[src/rtl/sub_pkg.sv]
// -----------------------------------------------------------------------------
// sub_pkg
//   Shared definitions for the bit-serial subtractor.
//   - sub_state_e : controller state encoding (IDLE / RUN / DONE)
//   - SUB_WIDTH   : default operand/result width
// -----------------------------------------------------------------------------
package sub_pkg;

    typedef enum logic [1:0] {
        IDLE = 2'd0,
        RUN  = 2'd1,
        DONE = 2'd2
    } sub_state_e;

    localparam int SUB_WIDTH = 4;

endpackage : sub_pkg

[src/rtl/serial_subtractor_sub1.sv]
// -----------------------------------------------------------------------------
// sub1
//   One-bit full subtractor cell, purely combinational: x - y - bin.
//   Ports:
//     x    in  1  minuend bit
//     y    in  1  subtrahend bit
//     bin  in  1  borrow in
//     d    out 1  difference bit
//     bout out 1  borrow out
// -----------------------------------------------------------------------------
module sub1 (
    input  logic x,
    input  logic y,
    input  logic bin,
    output logic d,
    output logic bout
);

    assign d    = x ^ y ^ bin;
    // Borrow when y exceeds x outright, or when they are equal and a borrow ripples in.
    assign bout = (~x & y) | (~(x ^ y) & bin);

endmodule : sub1

[src/rtl/serial_subtractor.sv]
// -----------------------------------------------------------------------------
// serial_subtractor
//   Bit-serial WIDTH-bit subtractor. Computes diff = a - b LSB-first, one bit
//   per clock, through a single sub1 cell. Valid/ready handshake on both sides.
//   Accept on edge E0, out_valid rises on edge E0+WIDTH, one op per WIDTH+2
//   cycles (DONE -> IDLE costs one bubble).
//
//   Optional feature macro: SUB_OVERFLOW_EN adds the registered signed
//   overflow output; when undefined the port and its logic are absent.
//
//   Ports:
//     clk       in  1      clock, rising edge
//     rst       in  1      synchronous active-high reset
//     in_valid  in  1      operands valid
//     in_ready  out 1      operands accepted this cycle (IDLE and not in reset)
//     a         in  WIDTH  minuend
//     b         in  WIDTH  subtrahend
//     out_valid out 1      result valid
//     out_ready in  1      consumer takes result
//     diff      out WIDTH  a - b mod 2^WIDTH
//     borrow    out 1      1 iff a < b (unsigned)
//     overflow  out 1      signed overflow (SUB_OVERFLOW_EN only)
// -----------------------------------------------------------------------------
module serial_subtractor
    import sub_pkg::*;
#(
    parameter int WIDTH = SUB_WIDTH
) (
    input  logic             clk,
    input  logic             rst,
    input  logic             in_valid,
    output logic             in_ready,
    input  logic [WIDTH-1:0] a,
    input  logic [WIDTH-1:0] b,
    output logic             out_valid,
    input  logic             out_ready,
    output logic [WIDTH-1:0] diff,
    output logic             borrow
`ifdef SUB_OVERFLOW_EN
    ,
    output logic             overflow
`endif
);

    localparam int CNT_W = $clog2(WIDTH);

    sub_state_e       state_r;
    sub_state_e       state_s;
    logic [CNT_W-1:0] cnt_r;
    logic [WIDTH-1:0] a_sh_r;
    logic [WIDTH-1:0] b_sh_r;
    logic [WIDTH-1:0] diff_r;
    logic             bin_r;
    logic             borrow_r;
    logic             out_valid_r;
    logic             last_s;
    logic             d_s;
    logic             bout_s;
`ifdef SUB_OVERFLOW_EN
    // Operand sign bits are kept aside because the shift registers lose them.
    logic             a_msb_r;
    logic             b_msb_r;
    logic             overflow_r;
`endif

    assign last_s = (cnt_r == CNT_W'(WIDTH - 1));

    // The single cell always looks at the current LSB of the shifting operands.
    sub1 u_cell (
        .x    (a_sh_r[0]),
        .y    (b_sh_r[0]),
        .bin  (bin_r),
        .d    (d_s),
        .bout (bout_s)
    );

    // Controller state register.
    always_ff @(posedge clk) begin
        if (rst) begin
            state_r <= IDLE;
        end else begin
            state_r <= state_s;
        end
    end

    // Controller next-state logic.
    always_comb begin
        state_s = state_r;
        case (state_r)
            IDLE: begin
                if (in_valid) begin
                    state_s = RUN;
                end else begin
                    state_s = IDLE;
                end
            end
            RUN: begin
                if (last_s) begin
                    state_s = DONE;
                end else begin
                    state_s = RUN;
                end
            end
            DONE: begin
                if (out_ready) begin
                    state_s = IDLE;
                end else begin
                    state_s = DONE;
                end
            end
            default: begin
                state_s = IDLE;
            end
        endcase
    end

    // Operand shift registers, bit counter, borrow flop and result registers.
    always_ff @(posedge clk) begin
        if (rst) begin
            cnt_r       <= '0;
            a_sh_r      <= '0;
            b_sh_r      <= '0;
            diff_r      <= '0;
            bin_r       <= 1'b0;
            borrow_r    <= 1'b0;
            out_valid_r <= 1'b0;
`ifdef SUB_OVERFLOW_EN
            a_msb_r     <= 1'b0;
            b_msb_r     <= 1'b0;
            overflow_r  <= 1'b0;
`endif
        end else begin
            case (state_r)
                IDLE: begin
                    if (in_valid) begin
                        a_sh_r  <= a;
                        b_sh_r  <= b;
                        cnt_r   <= '0;
                        bin_r   <= 1'b0;
`ifdef SUB_OVERFLOW_EN
                        a_msb_r <= a[WIDTH-1];
                        b_msb_r <= b[WIDTH-1];
`endif
                    end
                end
                RUN: begin
                    a_sh_r <= a_sh_r >> 1;
                    b_sh_r <= b_sh_r >> 1;
                    // After WIDTH shifts bit 0's result has reached the LSB.
                    diff_r <= {d_s, diff_r[WIDTH-1:1]};
                    bin_r  <= bout_s;
                    cnt_r  <= cnt_r + CNT_W'(1);
                    if (last_s) begin
                        borrow_r    <= bout_s;
                        out_valid_r <= 1'b1;
`ifdef SUB_OVERFLOW_EN
                        // d_s here is the MSB of the final difference.
                        overflow_r  <= (a_msb_r != b_msb_r) && (d_s != a_msb_r);
`endif
                    end
                end
                DONE: begin
                    if (out_ready) begin
                        out_valid_r <= 1'b0;
                    end
                end
                default: begin
                    out_valid_r <= 1'b0;
                end
            endcase
        end
    end

    assign in_ready  = (state_r == IDLE) && !rst;
    assign out_valid = out_valid_r;
    assign diff      = diff_r;
    assign borrow    = borrow_r;
`ifdef SUB_OVERFLOW_EN
    assign overflow  = overflow_r;
`endif

endmodule : serial_subtractor

[config.mk]
export PLATFORM = asap7
export DESIGN_NAME = serial_subtractor
export DESIGN_NICKNAME = d
export VERILOG_FILES = /design/src/rtl/sub_pkg.sv /design/src/rtl/serial_subtractor_sub1.sv /design/src/rtl/serial_subtractor.sv
export SDC_FILE = /design/constraint.sdc
export NUM_CORES = 1
export LEC_CHECK = 0
export ABC_AREA = 1
export BUFFER_PORTS_ARGS = -buffer_cell BUFx3_ASAP7_75t_R
export CAP_MARGIN = 5
export CORE_AREA = 1 1 7.6 8.4
export CORNER = TC
export CTS_BUF_LIST = BUFx4_ASAP7_75t_R BUFx8_ASAP7_75t_R
export DETAILED_ROUTE_END_ITERATION = 8
export DIE_AREA = 0 0 8.6 9.4
export HOLD_SLACK_MARGIN = 12.0
export PLACE_DENSITY = 0.53
export SLEW_MARGIN = 0
export SYNTH_ARGS = -nofsm -noshare
export SYNTH_HDL_FRONTEND = slang
export SYNTH_SLANG_ARGS = --single-unit
[constraint.sdc]
# times in ps, capacitances in fF
create_clock -name clk -period 240 [get_ports clk]
set_clock_uncertainty 10 [all_clocks]
set_input_delay 12 -clock clk [delete_from_list [all_inputs] [get_ports clk]]
set_output_delay 12 -clock clk [all_outputs]
set_load 1 [all_outputs]
==> results of run 1 <==
layer usage:
metal | global-route usage (%) | vias up | part of all wire [%]
M5 | 2.04 | 0 | 3.8
M4 | 1.45 | 15 | 3.4
M6 | 0 | 0 | 0
M1 | - | 468 | -
M7 | 0 | - | 0
M3 | 10.1 | 25 | 56
M2 | 8.39 | 552 | 36
flip-flops by register name, indices dropped and copies added (netlist names):
register and flops:
diff 4, cnt_r 2, bin_r 1, b_sh_r 4
borrow 1, state_r 2, out_valid 1, a_sh_r 4
cell usage in the layout, fill, tap and decap left out:
master	n
BUFx4	3
DFFHQNx1	17
OAI21x1	10
INVx2	1
NOR2x2	1
OR3x1	2
BUFx3	20
AOI21x1	24
NOR2x1	5
NAND2x2	2
INVx5	1
DFFHQNx2	2
BUFx6f	1
INVx6	1
INVx3	1
INVx1	21
NAND2x1	15
AO21x1	5
AND2x2	1
BUFx2	36
FAx1	1
AOI211x1	1
synthesized netlist by cell type:
cell and count:
AOI21x1 24, INVx1 21, DFFHQNx1 19, NAND2x1 15, OAI21x1 10, AO21x1 5
NOR2x1 5, BUFx12f 2, BUFx6f 2, NAND2x2 2, OR3x1 2, AND2x2 1
AOI211x1 1, BUFx2 1, FAx1 1, INVx3 1, INVx5 1, INVx6 1
NOR2x2 1
what timing repair did:
item,in CTS,in global routing
gates resized for setup,0,2
setup endpoints to repair,0,5
hold endpoints to repair,19,0
hold buffers,36,0
worst reg2reg max path: cells and delay by family, from the launching register on:
family / cells / stage delay [ps]
compound gates: 3 / 43
buf+inv: 3 / 86
flops: 1 / 81
power groups by stage:
stage / Combinational, mW / Clock [mW] / Sequential, mW
5_1_grt: 0.0592 / 0.0581 / 0.106
3_5_place_dp: 0.0448 / 0 / 0.109
4_1_cts: 0.0563 / 0.0562 / 0.105
2_1_floorplan: 0.0365 / 0 / 0.109
3_3_place_gp: 0.0444 / 0 / 0.109
6_report: 0.0560 / 0.0544 / 0.106
cell type report:
cell class                      count  area (µm²)  area share [%]
Clock buffer                        3       0.306            1.50
Clock inverter                      1      0.0583           0.285
Inverter                           24        1.21            5.91
Multi-Input combinational cell     67        7.23            35.3
Sequential cell                    19        5.57            27.2
Tap cell                           54        1.57            7.69
Timing Repair Buffer               57        4.52            22.1
logic make-up after synthesis:
group | after synthesis | share of synthesized area (%)
and+or+nand+nor | 26 | 16.5
buffers and inverters | 29 | 14.1
AOI/OAI and AO/OA | 40 | 30.8
adders and majority gates | 1 | 1.37
DFF | 19 | 37.3
worst max path at each step:
stage,slack [ps],end
floorplan,39,cnt_r[0]$_SDFFE_PP0P_
global placement,24,a_sh_r[0]$_SDFFE_PP0P_
detailed placement,21,a_sh_r[0]$_SDFFE_PP0P_
CTS,7,a_sh_r[1]$_SDFFE_PP0P_
global route,3,a_sh_r[1]$_SDFFE_PP0P_
finish,11,a_sh_r[1]$_SDFFE_PP0P_
==> results.cfg, run 1 <==
[cts]
clk_pin_slew_ps = 21
cts_buffers = 3
clock-root-buffer = BUFx4
cts.sinks = 19
cts_tree = built
cts.path.max_buffers = 2
cts_max_level = 1
clock_latency_ps = 52
cts_setup_buffers = 0

[setup_path]
cp.arrival_ps = 261
path_depth = 6
r2r_setup_slack_ps = 11
path_cells = BUFx3 > OAI21x1 > BUFx3 > AOI21x1 > AOI21x1 > BUFx2
reg2reg_to = a_sh_r[1]$_SDFFE_PP0P_
cp.required_ps = 273
crit_fanout = 11
critPathKind = register to register
cp_slowest_stage_delay_ps = 81
worstReg2RegStart = state_r[1]$_SDFF_PP0_
cp_num_buf_inv = 3
startpoint = state_r[1]$_SDFF_PP0_
crit_path_start_kind = register
worst_r2r_path_depth = 6
cpLargestDelayFamily = buffers and inverters
slowest_stage = DFFHQNx2
critPathCaptureType = register

[min_path]
hold_path_end = state_r[1]$_SDFF_PP0_
hp-class = input port to register
hold_start = out_ready
whs_path_depth = 6

[floorplanning]
core_um2 = 47.6
die_height_um = 9.40
die_w_um = 8.60
dieArea_um2 = 80.8
initial_core_util_pct = 31.2
num_rows = 27
io_pins = 19

[synthesis]
synth_cell_types = 19
syn_nets = 128
ys_top_cells_by_area = DFFHQNx1, AOI21x1, NAND2x1
syn-mean-instance-area_um2 = 0.129
syn-instance-count = 115
synth_top_area_cell = DFFHQNx1
synth_top_cell_area_share_pct = 37.3
ys_seq_area_share_pct = 37.3
yosys_warnings = 1
syn_area_um2 = 14.9
ys_ff_latch = 19

[power_and_ir_drop]
switching_share_pct = 30.0
p_switching_mw = 0.0647
p_leak_nw = 16.5
ir_worst_vdd_mv = 1.97
seq_power_share_pct = 48.9
power_frac_clock_pct = 25.2
internal_power_mw = 0.151
p_per_area_mw_per_mm2 = 10500
total_power_mw = 0.216
comb_power_share_pct = 25.9

[job]
max_cap_viol_count = 0

[place]
dpl_cell_area_um2 = 17.5
place_inst = 185
post-place-ws_ps = 21.3
dpl.hpwl_um = 187
place.gp.congestion = 0.478
numPortBuffers = 18

[detailed_routing]
num_vias = 1060
drt_iter0_drc = 4
firstDrtPassIters = 2
wl_m2_um = 94
wl_m4_um = 9
viasPerCell = 4.71
drc = 0
wl_per_cell_um = 1.17
postRouteAntennaNets = 0
wl_m3_um = 149
routed_wl_um = 264

[global_routing]
grt_pass1_wl_um = 465
first_global_vias = 1136
grt_max_degree = 14
track_usage_pct = 4.56
overflow = 0

[final_layout]
num_antenna_cells = 0
nets = 185
final_util_pct = 43.0
final_cells = 225
drive_above_1_share_pct = 40.9
nFillCells = 270
final_area_um2 = 20.5
area_growth_syn_to_layout_pct = 37.6

[sta]
relSlewSlack_pct = 73.7
max_freq_mhz = 4370
hold_violations = 0
report.final.slew_viol_count = 0
fin_tns_setup_ps = 0
min_period_ps = 229
fin_hold_ws_ps = 12.1
worst_slew_pin_slew_ps = 84.3
rsz0062_at_grt = false
finalSetupViolCount = 0
layout_setup_ws_ps = 11.3
period_share_pct = 95.3

[run_status]
status = finished, final reports clean
(Power assumes the default switching activity.)
==> run 2, diff against run 1 <==
--- a/config.mk
+++ b/config.mk
@@ -13,9 +13,10 @@
 export CTS_BUF_LIST = BUFx4_ASAP7_75t_R BUFx8_ASAP7_75t_R
 export DETAILED_ROUTE_END_ITERATION = 8
 export DIE_AREA = 0 0 8.6 9.4
+export GPL_TIMING_DRIVEN = 0
 export HOLD_SLACK_MARGIN = 12.0
 export PLACE_DENSITY = 0.53
-export SLEW_MARGIN = 0
+export SLEW_MARGIN = 15
 export SYNTH_ARGS = -nofsm -noshare
 export SYNTH_HDL_FRONTEND = slang
 export SYNTH_SLANG_ARGS = --single-unit
==> results.cfg, run 2 (synthesis results as in run 1) <==
[sta]
hold_violations = 0
finalSetupViolCount = 0
rsz0062_at_grt = false
worst_slew_pin_slew_ps = 84.0
period_share_pct = 93.6
layout_setup_ws_ps = 15.3
report.final.slew_viol_count = 0
relSlewSlack_pct = 73.7
min_period_ps = 225
max_freq_mhz = 4450
fin_tns_setup_ps = 0
fin_hold_ws_ps = 11.2

[detailed_routing]
viasPerCell = 4.67
drc = 0
num_vias = 1074
firstDrtPassIters = 2
routed_wl_um = 262
drt_iter0_drc = 26
postRouteAntennaNets = 0
wl_per_cell_um = 1.14

[power_and_ir_drop]
seq_power_share_pct = 47.1
comb_power_share_pct = 26.3
internal_power_mw = 0.160
switching_share_pct = 28.6
total_power_mw = 0.224
p_per_area_mw_per_mm2 = 10500
p_leak_nw = 18.2
p_switching_mw = 0.0641
power_frac_clock_pct = 26.6
ir_worst_vdd_mv = 2.29

[floorplanning]
die_height_um = 9.40
dieArea_um2 = 80.8
num_rows = 27
initial_core_util_pct = 31.2
core_um2 = 47.6
die_w_um = 8.60
io_pins = 19

[final_layout]
final_util_pct = 44.7
num_antenna_cells = 0
nets = 190
area_growth_syn_to_layout_pct = 43.1
most-common-layout-cells = BUFx2, AOI21x1, INVx1, DFFHQNx1, BUFx3
mostFrequentLayoutCell = BUFx2
drive_above_1_share_pct = 42.0

[setup_path]
path_cells = NAND2x1 > NOR2x1 > BUFx3
slowest_stage = DFFHQNx2
cp.required_ps = 218
crit_path_start_kind = register
worst_r2r_path_depth = 7
critPathKind = register to output port
critPathCaptureType = output port
cp_slowest_stage_delay_ps = 82
cp.arrival_ps = 203
crit_fanout = 4

[cts]
clk_pin_slew_ps = 22
clock-root-buffer = BUFx4
cts_buffers = 3
cts_tree = built
cts_setup_buffers = 0
cts.path.max_buffers = 2
cts.sinks = 19
clock_latency_ps = 52
cts_max_level = 1

[global_routing]
overflow = 0
track_usage_pct = 4.55
grt_pass1_wl_um = 478
first_global_vias = 1203
grt_max_degree = 11

[min_path]
whs_path_depth = 5
hp-class = input port to register

[place]
post-place-ws_ps = 30.4
dpl.hpwl_um = 190
numPortBuffers = 18
place.gp.congestion = 0.479

[run_status]
status = finished, final reports clean

[job]
max_cap_viol_count = 0
run 2: cell types whose count changed in the layout (fill, tap and decap cells not counted), sizes merged:
cell,before,now
BUF,60,66
INV,25,24
run 2: area by class of cell:
cell class                 instances  area, µm²
sequential                        19       5.55
multi-input combinational         67       7.23
timing repair buffer              57       4.42
tap                               54       1.57
clock buffer                       4      0.408
buffer                             5      0.889
fill                             274       26.3
inverter                          24       1.21
run 2: power by group through the flow:
stage | registers, mW | clock network (mW) | logic (mW)
2_1_floorplan | 0.109 | 0 | 0.0365
3_5_place_dp | 0.109 | 0 | 0.0475
4_1_cts | 0.106 | 0.0608 | 0.0593
5_1_grt | 0.106 | 0.0629 | 0.0625
3_3_place_gp | 0.109 | 0 | 0.0471
6_report | 0.106 | 0.0596 | 0.0590
run 2: worst max-delay path: cells and delay by family (launching register included):
family | cells | cell delay, ps
buffers and inverters | 1 | 21
flip-flops | 1 | 82
AND/OR/NAND/NOR | 2 | 47
run 2: routing by layer:
layer	share of wire (%)	vias up	GRT usage (%)	wire length, µm
M7	0	-	0	0
M6	0	0	0	0
M5	4.6	0	1.72	12
M4	3.4	18	1.40	9
M3	53	28	10.3	139
M2	39	550	8.53	101
M1	-	478	-	-
run 2: through the flow:
| step | instance area, µm² | instances |
|---|---|---|
| after CTS | 21.3 | 230 |
| after global placement | 18.0 | 187 |
| after detailed placement | 18.0 | 187 |
| after global routing | 21.3 | 230 |
| final | 21.3 | 230 |
| after floorplan | 14.9 | 115 |
run 2: final timing paths:
check / start / slack (ps) / to
max reg2reg: state_r[0]$_SDFF_PP0_ / 18 / b_sh_r[2]$_SDFFE_PP0P_
min: in_valid / 11 / state_r[0]$_SDFF_PP0_
min reg2reg: diff[2]$_SDFFE_PP0P_ / 46 / diff[1]$_SDFFE_PP0P_
max: state_r[0]$_SDFF_PP0_ / 15 / in_ready
run 2: repair_timing:
action	4_1_cts	5_1_grt
setup endpoints to repair	0	6
hold buffers	39	0
endpoints found under the hold margin	19	0
gates resized for setup	0	1
